==> src/rtl/serial_add_pkg.sv <==
// Shared types and defaults for the bit-serial adder controller.
package serial_add_pkg;

    typedef enum logic [1:0] {
        IDLE,
        RUN,
        DONE
    } sa_state_t;

    localparam int DEFAULT_WIDTH = 8;

endpackage

==> src/rtl/fa.sv <==
// Single-bit combinational full-adder cell.
module fa (
    input  logic a,
    input  logic b,
    input  logic cin,
    output logic cout,
    output logic sum
);

    assign sum  = a ^ b ^ cin;
    assign cout = (a & b) | (cin & (a ^ b));

endmodule

==> src/rtl/serial_add_ctrl.sv <==
// Bit-serial adder: one full-adder cell sequenced LSB-first over WIDTH cycles.
// Handshake: start is accepted on any edge where the FSM is in IDLE or DONE; done is a one-cycle result-valid pulse.
module serial_add_ctrl
    import serial_add_pkg::*;
#(
    parameter int WIDTH = DEFAULT_WIDTH
) (
    input  logic             clk,
    input  logic             rst_n,
    input  logic             start,
    input  logic             abort,
    input  logic [WIDTH-1:0] a_in,
    input  logic [WIDTH-1:0] b_in,
    input  logic             cin_in,
    output logic             busy,
    output logic             done,
    output logic [WIDTH-1:0] sum_out,
    output logic             cout_out
);

    localparam int CW = $clog2(WIDTH);
    localparam logic [CW-1:0] LAST_BIT = CW'(WIDTH - 1);

    sa_state_t        state_q, state_d;
    logic [CW-1:0]    cnt_q, cnt_d;
    logic [WIDTH-1:0] a_q, a_d;
    logic [WIDTH-1:0] b_q, b_d;
    logic             carry_q, carry_d;
    logic [WIDTH-1:0] res_q, res_d;
    logic [WIDTH-1:0] sum_q, sum_d;
    logic             cout_q, cout_d;

    logic             fa_sum;
    logic             fa_cout;
    logic [WIDTH-1:0] res_next;

    fa u_fa (
        .a    (a_q[0]),
        .b    (b_q[0]),
        .cin  (carry_q),
        .cout (fa_cout),
        .sum  (fa_sum)
    );

    // The result fills from the top so that after WIDTH shifts bit 0 is the LSB.
    assign res_next = {fa_sum, res_q[WIDTH-1:1]};

    always_comb begin
        state_d = state_q;
        cnt_d   = cnt_q;
        a_d     = a_q;
        b_d     = b_q;
        carry_d = carry_q;
        res_d   = res_q;
        sum_d   = sum_q;
        cout_d  = cout_q;

        case (state_q)
            IDLE, DONE: begin
                if (start) begin
                    a_d     = a_in;
                    b_d     = b_in;
                    carry_d = cin_in;
                    cnt_d   = '0;
                    state_d = RUN;
                end else begin
                    state_d = IDLE;
                end
            end
            RUN: begin
                if (abort) begin
                    cnt_d   = '0;
                    state_d = IDLE;
                end else begin
                    res_d   = res_next;
                    a_d     = a_q >> 1;
                    b_d     = b_q >> 1;
                    carry_d = fa_cout;
                    cnt_d   = cnt_q + CW'(1);
                    if (cnt_q == LAST_BIT) begin
                        cnt_d   = '0;
                        sum_d   = res_next;
                        cout_d  = fa_cout;
                        state_d = DONE;
                    end
                end
            end
            default: state_d = IDLE;
        endcase
    end

    always_ff @(posedge clk or negedge rst_n) begin
        if (!rst_n) begin
            state_q <= IDLE;
            cnt_q   <= '0;
            a_q     <= '0;
            b_q     <= '0;
            carry_q <= 1'b0;
            res_q   <= '0;
            sum_q   <= '0;
            cout_q  <= 1'b0;
        end else begin
            state_q <= state_d;
            cnt_q   <= cnt_d;
            a_q     <= a_d;
            b_q     <= b_d;
            carry_q <= carry_d;
            res_q   <= res_d;
            sum_q   <= sum_d;
            cout_q  <= cout_d;
        end
    end

    assign busy     = (state_q == RUN);
    assign done     = (state_q == DONE);
    assign sum_out  = sum_q;
    assign cout_out = cout_q;

endmodule

==> config.mk <==
export PLATFORM = asap7
export DESIGN_NAME = serial_add_ctrl
export DESIGN_NICKNAME = d
export VERILOG_FILES = /design/src/rtl/serial_add_pkg.sv /design/src/rtl/fa.sv /design/src/rtl/serial_add_ctrl.sv
export SDC_FILE = /design/constraint.sdc
export NUM_CORES = 1
export LEC_CHECK = 0
export BUFFER_PORTS_ARGS = -buffer_cell BUFx2_ASAP7_75t_R
export CAP_MARGIN = 20
export CORE_ASPECT_RATIO = 0.6
export CORE_MARGIN = 2.5
export CORE_UTILIZATION = 25
export CORNER = TC
export CTS_CLUSTER_SIZE = 40
export DETAILED_ROUTE_END_ITERATION = 6
export MAX_ROUTING_LAYER = M5
export PLACE_DENSITY = 0.47
export SETUP_SLACK_MARGIN = 5.0
export SYNTH_ARGS = -nofsm -noshare
export SYNTH_HDL_FRONTEND = slang
export SYNTH_SLANG_ARGS = --single-unit
==> constraint.sdc <==
# times in ps, capacitances in fF
create_clock -name clk -period 430 [get_ports clk]
set_clock_uncertainty 15 [all_clocks]
set_input_delay 0 -clock clk [delete_from_list [all_inputs] [get_ports clk]]
set_output_delay 0 -clock clk [all_outputs]
set_load 5 [all_outputs]
# Yosys cells after proc, flatten, opt, wreduce, memory -nomap -nowiden
# Cells that the tools add are included.
# totals
regBits	39
elab_cells	45
input_bits	21
# classes
addsub	1
bitwise	6
reduce_logical	7
mux	17
n_eq_ne	6
# ops
operator	n
$mux W8	4
$pmux W8 S2	2
$mux W3	3
$pmux W3 S2	1
$reduce_and A3 Y1	2
$mux W2	2
$ne A2 B2 Y1 const B	2
$pmux W2 S2	1
$reduce_and A2 Y1	2
$add A3 B1 Y3 const B	1
$eq A3 B3 Y1 const B	1
$mux W1	3
$ne A3 B2 Y1 const B	1
$and A1 B1 Y1	2
$eq A2 B1 Y1 const B	1
$eq A2 B2 Y1 const B	1
$logic_not A2 Y1	1
$pmux W1 S2	1
$reduce_bool A2 Y1	1
$reduce_or A2 Y1	1
$xor A1 B1 Y1	2
$not A1 Y1	1
$or A1 B1 Y1	1

# Logic depth before layout (Yosys ltp)
# Gate-level depths: netlist (run 1).
# logic_depth
ltp_word	5
mapped_depth	6
ltp_nobuf	6

# Cells and area by module
# Synthesis (run 1) repeated with hierarchy kept, for this count alone.
# hier_totals
cells_unflattened	202
area_unflattened_um2	28.344
# by_module_without_submodules
module	cells_per_inst	seq_area_each_um2	area_each_um2	n_inst
serial_add_ctrl	199	14.405	27.994	1
fa	3	0.000	0.350	1

# Worst setup path after synthesis (run 1)
# OpenSTA, ideal clock, no wires.
# synth_timing
kind	register to register
from	register cnt_q[0]
to	register sum_q[7], in the netlist sum_out[7]
required_time_ps	389.5
path_buffers	1
path_stages_with_launch	6
arrival_ps	214.4
setup_ps	25.5
path_slack_ps	175.1
path_cell_list	DFFASRHQNx1 OR3x1 OR4x2 BUFx6f AND2x2 AOI21x1
# synth_between
elab_chain_len	2
# synth_lines
element	line	rtl
from (decl)	serial_add_ctrl.sv:25	logic [CW-1:0] cnt_q, cnt_d;
from (signal assigned)	serial_add_ctrl.sv:104	cnt_q <= cnt_d;
$eq A3 B3 Y1	serial_add_ctrl.sv:80	if (cnt_q == LAST_BIT) begin
$reduce_and A3 Y1 (no source line)	-	
to (signal assigned)	serial_add_ctrl.sv:109	sum_q <= sum_d;
to (decl)	serial_add_ctrl.sv:30	logic [WIDTH-1:0] sum_q, sum_d;
# No other way between the ends.
# A chain may end at the register's enable or synchronous reset.

# Final worst setup path (run 1)
# layout_timing
from	register state_q[0]
to	output busy
# layout_between
elab_chain_len	1
# layout_lines
element	line	rtl
from (decl)	serial_add_ctrl.sv:24	sa_state_t state_q, state_d;
from (signal assigned)	serial_add_ctrl.sv:103	state_q <= state_d;
$eq A2 B1 Y1	serial_add_ctrl.sv:114	assign busy = (state_q == RUN);
to (decl)	serial_add_ctrl.sv:15	output logic busy,
# No other way between the ends.

==> Implementation_results.wiki, run 1 <==
{| class="wikitable"
! Metric !! Value
|-
| Clock period minus worst slack || 310 ps
|-
| Cell breakdown of the critical path || INVx2 > NAND2x2 > INVx1 > BUFx2
|-
| Global-route wire length before repair || ~990 um
|-
| Clk buf depth || 2
|-
| Slew Limit Fails || 0
|-
| Sequential-to-total area share from yosys stat || 51.0%
|-
| Synth cell types || 22
|-
| Share of flip-flops with an asynchronous set or reset || 100%
|-
| Setup slack of the worst register-to-register path || 140 ps
|-
| Final clock period utilization by the worst path || between 70% and 80%
|-
| Maximum number of pins on one net before global-route repair || 39
|-
| Worst Setup SP || state_q[0]$_DFFE_PN0P_
|-
| Worst path max stage delay || roughly 84 ps
|-
| Most instantiated library cell after synthesis || DFFASRHQNx1
|-
| Detail-routed via count per cell || ~5.5
|-
| Final hold violation count || 2
|-
| Die area || 248 um^2
|-
| Required time of the critical path || 415 ps
|-
| Grt total ovfl || 0
|-
| Total negative slack for setup checks || 0 ps
|-
| Slew at the pin closest to its max-slew limit || 180 ps
|-
| Synth area leader || DFFASRHQNx1
|-
| Reg2Reg Launch Point || state_q[0]$_DFFE_PN0P_
|-
| Detailed Route Iter0 Violations || 52
|-
| Endpoint type of the worst setup path || output port
|-
| Critical Path Start Type || flop
|-
| Number of iterations in the first detailed-routing pass || 3
|-
| Total Routed Length || about 600 um
|-
| Cell types with the largest area share after synthesis || DFFASRHQNx1 (51%), OA21x2 (6.9%), AO21x1 (6.2%), AOI21x1 (6.2%), NAND2x1 (5.6%)
|-
| Effective utilization at floorplan || between 20% and 30%
|-
| Worst slew slack as a fraction of its limit || a little over two fifths
|-
| Avg Cell Area, Syn || 0.141 um^2
|-
| Violated checks || hold timing
|-
| Count of boundary I/O pins || 32
|-
| Fraction of final layout cells with drive strength greater than 1 || 41.1%
|-
| Area growth syn-to-layout || 32.5%
|-
| Grt peak-use layer || M2
|-
| Critical Path Fanout Max || 18
|-
| Number of cell rows || 29
|-
| Hold slack || -1.68 ps
|-
| Setup repair after global routing missed its margin || false
|-
| Endpoint of the lowest-slack register-to-register path || a_q[5]$_DFFE_PN0P_
|-
| Count of buffers inserted at the top-level ports || 31
|-
| Gate count after technology mapping || 200
|-
| Root Driver || BUFx4
|-
| Core occupancy in the finished layout || a little over a third
|-
| # clock sinks || 38
|-
| Worst Reg2Reg Path Length in Cells || 3
|-
| Diode insertion count for antenna repair || 0
|-
| Placer Congestion || approximately 0.54
|-
| Post-synth top area share || 51.0%
|-
| M2 wire length || between 200 and 300 um
|-
| Final HPWL DP || 426 um
|-
| Worst Path Arrival || 295 ps
|-
| Standard cell with the maximum stage delay on the critical path || DFFASRHQNx1
|-
| Routed wl M4 || 42 um
|-
| Top flip-flop cell by instance count after synthesis || DFFASRHQNx1
|-
| Overall power consumption || ~0.00034 W
|-
| Yosys warnings || 1
|-
| Core area || 107 um^2
|-
| CTS clk-pin slew, worst paths || 23 ps
|-
| F_max || 3230 MHz
|-
| M4 capacity usage during global routing || 1.39%
|-
| Worst-Skew Late Latency || 56 ps
|-
| Clock tree from TritonCTS || built
|-
| Number of nets in the finished design || 335
|-
| CTS buffer count || 5
|-
| Die Height || about 13 um
|-
| GR Util M2 || 7.56%
|-
| Antenna-violating nets left || 0
|-
| Grt M3 use || ~5%
|-
| Hold WC Path Type || in2async
|-
| Synth cell count leaders || DFFASRHQNx1 (38), INVx1 (31), AO21x1 (20)
|-
| Setup-failing EPs final || 0
|-
| Post-synth design cell area || 28.3 um^2
|-
| Seq cells post-synth || 38
|-
| Via count || 2036
|-
| Tot GR Track Use || 4.03%
|-
| Drt wl/cell || 1.62 um
|-
| Clock H-tree levels || 2
|-
| Pwr Density || around 9000 nW/um^2
|-
| Peak VDD IR || 1800 uV
|-
| Die width || between 15 and 20 um
|-
| Post-CTS setup-driven buffer insertion count || 0
|-
| Static leakage || 26.4 nW
|-
| Number of global-route vias before repair || between 1.5k and 2k
|-
| DRC violations left || 0
|-
| Routed length on M3 || 241 um
|-
| Type of the worst setup path || reg2out
|-
| Status || finished with violations
|-
| Number of max-capacitance violations reported || 0
|}
-- layout by cell type, fill, tap and decap left out, types with 2 or more instances in the layout --
master	n
BUFx2	79
DFFASRHQNx1	38
TIEHIx1	38
INVx1	31
AO21x1	20
OA21x2	19
NAND2x1	18
AND2x2	17
AND3x1	17
AOI21x1	15
BUFx4	5
OR3x1	3
INVx2	2
OAI21x1	2
-- per-layer routing --
metal	vias up	share of wire (%)
M4	24	7.0
M5	0	4.5
M6	0	0
M1	822	-
M3	90	40
M2	1100	48
M7	-	0
-- metrics by stage --
step	instances	area, um^2	worst slack (ps)	hold WS, ps
3_3_place_gp	317	33.1	151	14.1
5_1_grt	372	37.4	103	0.0649
3_5_place_dp	317	33.1	149	14.0
2_1_floorplan	237	29.9	175	-36.2
4_1_cts	371	37.4	119	0.468
6_report	372	37.4	120	-1.68
-- timing repair --
action,in CTS,in global routing
hold buffers,46,1
hold endpoints to repair,68,1
resized for setup,0,0
-- kinds of logic after synthesis --
| family | Yosys count | share of synthesized area, % |
|---|---|---|
| AOI/OAI and AO/OA | 58 | 21.4 |
| adders and majority gates | 1 | 0.722 |
| buffers and inverters | 44 | 8.51 |
| DFF | 38 | 51.0 |
| other | 1 | 0.155 |
| and+or+nand+nor | 58 | 18.3 |
-- registers in the layout (all words and copies together) (netlist names) --
signal and cells:
cnt_q 3, state_q 2, a_q 8, b_q 8, carry_q 1, res_q 7
sum_out 8, cout_out 1
-- critical path: cells and delay by family, from the launching register on --
kind	cells	cell delay (ps)
AND/OR/NAND/NOR	1	58
buffers and inverters	3	93
flip-flops	1	84
-- final cells by class --
type | instances | area, um^2
well taps | 58 | 1.69
fillers | 563 | 69.5
clock buffers | 8 | 0.962
inverters | 34 | 1.55
multi-input cells | 117 | 11.4
tie cells | 38 | 1.66
repair buffers | 79 | 5.77
flip-flops and latches | 38 | 14.4
-- report_power, final --
part	internal, W	switching, W	total, W
Combinational	0.0000561	0.0000490	0.000105
Clock	0.0000407	0.0000351	0.0000758
Sequential	0.000132	0.0000244	0.000157
Total	0.000229	0.000108	0.000338
-- how the worst max path moves through the flow --
stage                                         to  cells after the start
after floorplan           sum_out[7]$_DFFE_PN0P_                      5
after global placement        b_q[3]$_DFFE_PN0P_                      3
after detailed placement      a_q[2]$_DFFE_PN0P_                      3
after CTS                                   busy                      4
after global routing                        busy                      4
final                                       busy                      4
Note: power is estimated with default switching activity, not from simulation.
==> run 2, diff against run 1 <==
==> constraint.sdc (replaced) <==
# times in ps, capacitances in fF
create_clock -name clk -period 300 [get_ports clk]
set_clock_uncertainty 15 [all_clocks]
set_input_delay 0 -clock clk [delete_from_list [all_inputs] [get_ports clk]]
set_output_delay 0 -clock clk [all_outputs]
set_load 5 [all_outputs]
==> run 2 against run 1 <==
Effect of this change: the flow now finishes without violations; sequential power up 42%; die area unchanged; utilization rose by 0.40 points; total power up 40%; critical path type unchanged; critical endpoint unchanged.
==> Implementation_results.wiki, run 2 (same netlist as run 1, synthesis figures left out) <==
{| class="wikitable"
! Metric !! Value
|-
| Status || finished clean (was finished with violations)
|-
| Grt total ovfl || 0 (unchanged)
|-
| Clock tree from TritonCTS || built (unchanged)
|-
| Peak VDD IR || 2340 uV (was 1800 uV)
|-
| Effective utilization at floorplan || 26.4% (unchanged)
|-
| Number of iterations in the first detailed-routing pass || 3 (unchanged)
|-
| Overall power consumption || 0.000473 W (was 0.000338 W)
|-
| Total Routed Length || 613 um (was 604 um)
|-
| Worst path max stage delay || 71 ps (was 84 ps)
|-
| Die width || 18.7 um (unchanged)
|-
| Final clock period utilization by the worst path || 88.9%
|-
| Detail-routed via count per cell || 5.37 (was 5.47)
|-
| Worst slew slack as a fraction of its limit || 46.6% (was 43.7%)
|-
| Critical Path Fanout Max || 18 (unchanged)
|-
| CTS clk-pin slew, worst paths || 23 ps (about the same)
|-
| Final HPWL DP || 445 um (was 426 um)
|-
| Worst path bufs/invs || 3 (unchanged)
|-
| # clock sinks || 38 (unchanged)
|-
| Uppermost routed layer || M5 (unchanged)
|-
| Total negative slack for setup checks || 0 ps (unchanged)
|-
| Root Driver || BUFx4 (unchanged)
|-
| Via count || 2026 (was 2036)
|-
| Slew at the pin closest to its max-slew limit || 171 ps (was 180 ps)
|-
| Critical Path Start Type || flop (unchanged)
|-
| Standard cell with the maximum stage delay on the critical path || DFFASRHQNx1 (unchanged)
|-
| Endpoint type of the worst setup path || output port (unchanged)
|-
| Core area || 107 um^2 (unchanged)
|-
| M2 wire length || 297 um (was 292 um)
|-
| Fraction of final layout cells with drive strength greater than 1 || 42.0% (was 41.1%)
|-
| Detailed Route Iter0 Violations || 30 (was 52)
|-
| Hold WC Path Type || in2reg (was in2async)
|-
| Count of buffers inserted at the top-level ports || 31 (unchanged)
|-
| Final hold violation count || 0 (was 2)
|-
| Number of cell rows || 29 (unchanged)
|-
| Post-CTS setup-driven buffer insertion count || 0 (unchanged)
|-
| Die Height || 13.2 um (unchanged)
|-
| Launch instance of the worst min-delay path || b_in[5]
|-
| Count of boundary I/O pins || 32 (unchanged)
|-
| Crit path max-delay family || buffers and inverters (unchanged)
|-
| Drt wl/cell || 1.63 um (was 1.62 um)
|-
| Clk buf depth || 2 (unchanged)
|-
| Commonest non-fill, non-tap cell in the layout || BUFx2 (unchanged)
|-
| Setup-failing EPs final || 0 (unchanged)
|-
| Number of max-capacitance violations reported || 0 (unchanged)
|-
| Reg2Reg Launch Point || cnt_q[1]$_DFFE_PN0P_ (was state_q[0]$_DFFE_PN0P_)
|-
| Number of global-route vias before repair || 1880 (was 1996)
|-
| Diode insertion count for antenna repair || 0 (unchanged)
|-
| Placer Congestion || 0.573 (was 0.543)
|-
| Setup repair after global routing missed its margin || false (unchanged)
|-
| Antenna-violating nets left || 0 (unchanged)
|-
| Most frequent cells in the layout || BUFx2 (79), DFFASRHQNx1 (38), TIEHIx1 (38) (unchanged)
|-
| Global-route wire length before repair || 988 um (was 990 um)
|-
| Area growth syn-to-layout || 34.0% (was 32.5%)
|-
| Worst Setup SP || state_q[1]$_DFFE_PN0P_ (was state_q[0]$_DFFE_PN0P_)
|-
| Tot GR Track Use || 4.10% (was 4.03%)
|-
| Required time of the critical path || 285 ps (was 415 ps)
|-
| Cts repair resizes || 0 (unchanged)
|-
| DRC violations left || 0 (unchanged)
|-
| Die area || 248 um^2 (unchanged)
|-
| Routed length on M3 || 247 um (was 241 um)
|-
| Pwr Density || 12500 nW/um^2 (was 9020 nW/um^2)
|-
| F_max || 3750 MHz
|-
| Hold slack || 1.77 ps (was -1.68 ps)
|-
| Type of the worst setup path || reg2out (unchanged)
|-
| Clock period minus worst slack || 267 ps
|-
| CTS buffer count || 5 (unchanged)
|-
| Setup slack of the worst register-to-register path || 38 ps (was 140 ps)
|-
| Number of nets in the finished design || 341 (was 335)
|-
| Clock H-tree levels || 2 (unchanged)
|-
| Static leakage || 27.1 nW (was 26.4 nW)
|-
| Worst-Skew Late Latency || 56 ps (about the same)
|-
| Worst Path Arrival || 252 ps (was 295 ps)
|-
| Routed wl M4 || 46 um (was 42 um)
|-
| Slew Limit Fails || 0 (unchanged)
|-
| Maximum number of pins on one net before global-route repair || 39 (unchanged)
|-
| Cell breakdown of the critical path || BUFx6f > NAND2x2 > INVx1 > BUFx2 (was INVx2 > NAND2x2 > INVx1 > BUFx2)
|}
## run 2: cell count changes in the layout (fill, tap and decap cells not counted), sizes merged
cell  delta
INV      +1
BUF      +4
## run 2: routing by layer
| layer | vias up | GRT usage, % |
|---|---|---|
| M4 | 22 | 1.54 |
| M5 | 0 | 1.05 |
| M6 | 0 | - |
| M1 | 833 | - |
| M3 | 65 | 4.91 |
| M7 | - | - |
| M2 | 1106 | 8.05 |
## run 2: stage by stage
stage	instances	cell area [um^2]	utilization (%)	setup WS [ps]
floorplan	237	29.9	-	45.1
global placement	322	33.6	31.4	38.0
detailed placement	322	33.6	31.4	36.7
CTS	375	37.7	35.3	26.7
global route	377	37.9	35.4	16.5
finish	377	37.9	35.4	33.2
## run 2: where the power goes
part           total [W]  internal (W)  leakage, nW  switching [W]
logic           0.000158     0.0000852         19.1      0.0000729
clock network  0.0000915     0.0000427        0.912      0.0000488
registers       0.000223      0.000190         7.14      0.0000332
## run 2: worst paths after layout
kind                                          endpoint  cells after the start
worst max-delay path                              busy                      4
worst min-delay path                b_q[5]$_DFFE_PN0P_                      5
worst max register to register  sum_out[5]$_DFFE_PN0P_                      4
worst min register to register  sum_out[0]$_DFFE_PN0P_                      1
max in group asynchronous           a_q[2]$_DFFE_PN0P_                      4
min in group asynchronous           b_q[7]$_DFFE_PN0P_                      4
## run 2: tightest hold or removal path, stage by stage
cell and delay (ps):
BUFx2 15, BUFx2 17, BUFx2 17, AO21x1 19
OA21x2 22
## run 2: layout make-up
class	instances	area, um^2
fillers	547	69.1
flip-flops and latches	38	14.4
multi-input cells	117	11.4
repair buffers	85	6.40
well taps	58	1.69
tie cells	38	1.66
inverters	34	1.55
clock buffers	6	0.685
clock inverters	1	0.0729
## run 2: what timing repair did
action / in CTS / in global routing
hold endpoints to repair: 71 / 2
hold buffers: 46 / 2
setup endpoints to repair: 0 / 0
==> run 3, diff against run 2 <==
--- a/config.mk
+++ b/config.mk
@@ -7,6 +7,8 @@
 export LEC_CHECK = 0
 export BUFFER_PORTS_ARGS = -buffer_cell BUFx2_ASAP7_75t_R
 export CAP_MARGIN = 20
+export CELL_PAD_IN_SITES_DETAIL_PLACEMENT = 1
+export CELL_PAD_IN_SITES_GLOBAL_PLACEMENT = 1
 export CORE_ASPECT_RATIO = 0.6
 export CORE_MARGIN = 2.5
 export CORE_UTILIZATION = 25
@@ -14,7 +16,7 @@
 export CTS_CLUSTER_SIZE = 40
 export DETAILED_ROUTE_END_ITERATION = 6
 export MAX_ROUTING_LAYER = M5
-export PLACE_DENSITY = 0.47
+export PLACE_DENSITY = 0.55
 export SETUP_SLACK_MARGIN = 5.0
 export SYNTH_ARGS = -nofsm -noshare
 export SYNTH_HDL_FRONTEND = slang
==> run 3 against run 2 <==
Effect of this change: the run now ends with hold timing unresolved; combinational power rose by 3%; register-to-register slack got worse by 12 ps; maximum frequency fell by 2.7%.
==> Implementation_results.wiki, run 3 (same netlist as run 1, synthesis figures left out) <==
{| class="wikitable"
! Metric !! Value
|-
| Die area || 248 um^2 (unchanged)
|-
| Slew Limit Fails || 0 (unchanged)
|-
| Clock H-tree levels || 2 (unchanged)
|-
| Worst Path Arrival || 299 ps (was 252 ps)
|-
| F_max || 3650 MHz (was 3750 MHz)
|-
| Static leakage || 27.7 nW (was 27.1 nW)
|-
| Clock period minus worst slack || 274 ps (was 267 ps)
|-
| Type of the worst setup path || reg2reg (was reg2out)
|-
| Placer Congestion || 0.568 (was 0.573)
|-
| Drt wl/cell || 1.68 um (was 1.63 um)
|-
| Number of iterations in the first detailed-routing pass || 3 (unchanged)
|-
| Final HPWL DP || 447 um (was 445 um)
|-
| Detail-routed via count per cell || 5.50 (was 5.37)
|-
| Fillers || 657 (was 547)
|-
| Detailed Route Iter0 Violations || 25 (was 30)
|-
| Slew at the pin closest to its max-slew limit || 188 ps (was 171 ps)
|-
| Count of buffers inserted at the top-level ports || 31 (unchanged)
|-
| Reg2Reg Launch Point || state_q[0]$_DFFE_PN0P_ (was cnt_q[1]$_DFFE_PN0P_)
|-
| # clock sinks || 38 (unchanged)
|-
| CTS clk-pin slew, worst paths || 21 ps (was 23 ps)
|-
| Via count || 2101 (was 2026)
|-
| Hold slack || -1.61 ps (was 1.77 ps)
|-
| Cts repair resizes || 0 (unchanged)
|-
| Area growth syn-to-layout || 36.0% (was 34.0%)
|-
| Clk buf depth || 2 (unchanged)
|-
| Global-route wire length before repair || 1020 um (was 988 um)
|-
| Core area || 107 um^2 (unchanged)
|-
| Pwr Density || 12800 nW/um^2 (was 12500 nW/um^2)
|-
| Number of global-route vias before repair || 1955 (was 1880)
|-
| Grt total ovfl || 0 (unchanged)
|-
| Routed wl M4 || 57 um (was 46 um)
|-
| Hold WC Path Type || in2async (was in2reg)
|-
| CTS buffer count || 5 (unchanged)
|-
| Fraction of final layout cells with drive strength greater than 1 || 42.9% (was 42.0%)
|-
| Final clock period utilization by the worst path || 91.4% (was 88.9%)
|-
| Setup slack of the worst register-to-register path || 26 ps (was 38 ps)
|-
| Setup repair after global routing missed its margin || false (unchanged)
|-
| Root Driver || BUFx4 (unchanged)
|-
| Commonest non-fill, non-tap cell in the layout || BUFx2 (unchanged)
|-
| Effective utilization at floorplan || 26.4% (unchanged)
|-
| Status || finished with violations (was finished clean)
|-
| Clock tree from TritonCTS || built (unchanged)
|-
| Die width || 18.7 um (unchanged)
|-
| End point of the critical path || a_q[2]$_DFFE_PN0P_ (was busy)
|-
| Final hold violation count || 5 (was 0)
|-
| Total negative slack for setup checks || 0 ps (unchanged)
|-
| Number of max-capacitance violations reported || 0 (unchanged)
|-
| Peak VDD IR || 2290 uV (was 2340 uV)
|-
| Worst Reg2Reg Path Length in Cells || 6 (was 4)
|-
| Count of boundary I/O pins || 32 (unchanged)
|-
| Worst slew slack as a fraction of its limit || 41.4% (was 46.6%)
|-
| Uppermost routed layer || M5 (unchanged)
|-
| Required time of the critical path || 325 ps (was 285 ps)
|-
| Endpoint type of the worst setup path || flop (was output port)
|-
| Number of cell rows || 29 (unchanged)
|-
| Critical Path Start Type || flop (unchanged)
|-
| Violated checks || hold timing
|-
| Overall power consumption || 0.000493 W (was 0.000473 W)
|-
| Worst Setup SP || state_q[0]$_DFFE_PN0P_ (was state_q[1]$_DFFE_PN0P_)
|-
| Worst setup slack after layout || 25.9 ps (was 33.2 ps)
|-
| Routed length on M3 || 260 um (was 247 um)
|-
| Maximum number of pins on one net before global-route repair || 39 (unchanged)
|-
| Tot GR Track Use || 4.22% (was 4.10%)
|-
| DRC violations left || 0 (unchanged)
|-
| Die Height || 13.2 um (unchanged)
|-
| M2 wire length || 299 um (was 297 um)
|-
| Total Routed Length || 641 um (was 613 um)
|-
| Worst-Skew Late Latency || 57 ps (was 56 ps)
|-
| Worst setup slack before clock tree synthesis || 32.7 ps (was 36.7 ps)
|-
| Number of nets in the finished design || 346 (was 341)
|-
| Diode insertion count for antenna repair || 0 (unchanged)
|-
| Endpoint of the lowest-slack register-to-register path || a_q[2]$_DFFE_PN0P_ (was sum_out[5]$_DFFE_PN0P_)
|-
| Setup-failing EPs final || 0 (unchanged)
|-
| Antenna-violating nets left || 0 (unchanged)
|-
| Most frequent cells in the layout || BUFx2 (82), DFFASRHQNx1 (38), TIEHIx1 (38) (was BUFx2 (79), DFFASRHQNx1 (38), TIEHIx1 (38))
|-
| Critical Path Fanout Max || 10 (was 18)
|}
[run 3: cell types whose count changed in the layout (fill, tap and decap cells not counted)]
cell and delta:
BUFx10 +2, BUFx2 +3, BUFx3 +2, BUFx8 -1, INVx3 -1
[run 3: what timing repair did]
action | CTS | global route
setup endpoints to repair | 0 | 1
setup buffers | 0 | 3
hold endpoints to repair | 71 | 2
hold buffers | 49 | 2
[run 3: worst min path at each step]
stage | start | to | slack, ps | cells after the start
final | rst_n | b_q[6]$_DFFE_PN0P_ | -2 | 4
after global routing | b_in[6] | b_q[6]$_DFFE_PN0P_ | 0.03 | 5
after CTS | b_in[3] | b_q[3]$_DFFE_PN0P_ | 0.1 | 5
after detailed placement | b_in[7] | b_q[7]$_DFFE_PN0P_ | 12 | 2
after global placement | b_in[7] | b_q[7]$_DFFE_PN0P_ | 13 | 2
after floorplan | rst_n | a_q[0]$_DFFE_PN0P_ | -36 | 0
[run 3: power breakdown]
group | internal, W | total, W | switching [W] | leakage [nW]
combinational | 0.0000881 | 0.000162 | 0.0000740 | 19.4
sequential | 0.000190 | 0.000223 | 0.0000332 | 7.14
clock | 0.0000580 | 0.000108 | 0.0000495 | 1.21
total | 0.000336 | 0.000493 | 0.000157 | 27.7
[run 3: per-stage QoR]
stage                     util (%)  cell area, um^2  instances
after floorplan                  -             29.9        237
after global placement        31.3             33.5        321
after detailed placement      31.3             33.5        321
after CTS                     35.5             38.0        377
after global routing          35.9             38.4        382
final                         35.9             38.4        382
[run 3: worst max-delay path, cell delays in order, from the launching register on]
cell,delay [ps]
DFFASRHQNx1,86
INVx2,37
BUFx3,36
AND3x1,28
AO21x1,16
BUFx2,17
OA21x2,19
[run 3: layer usage]
metal	GRT usage, %	vias up
M7	-	-
M6	-	0
M5	0.953	0
M4	1.84	27
M3	5.02	67
M2	8.24	1164
M1	-	843
[run 3: layout make-up]
class / count / area (um^2) / share of cell area [%]
clock buffer: 7 / 0.919 / 2.39
tap: 58 / 1.69 / 4.40
timing repair buffer: 90 / 6.79 / 17.7
inverter: 34 / 1.55 / 4.02
sequential: 38 / 14.4 / 37.5
multi-input combinational: 117 / 11.4 / 29.7
tie: 38 / 1.66 / 4.33
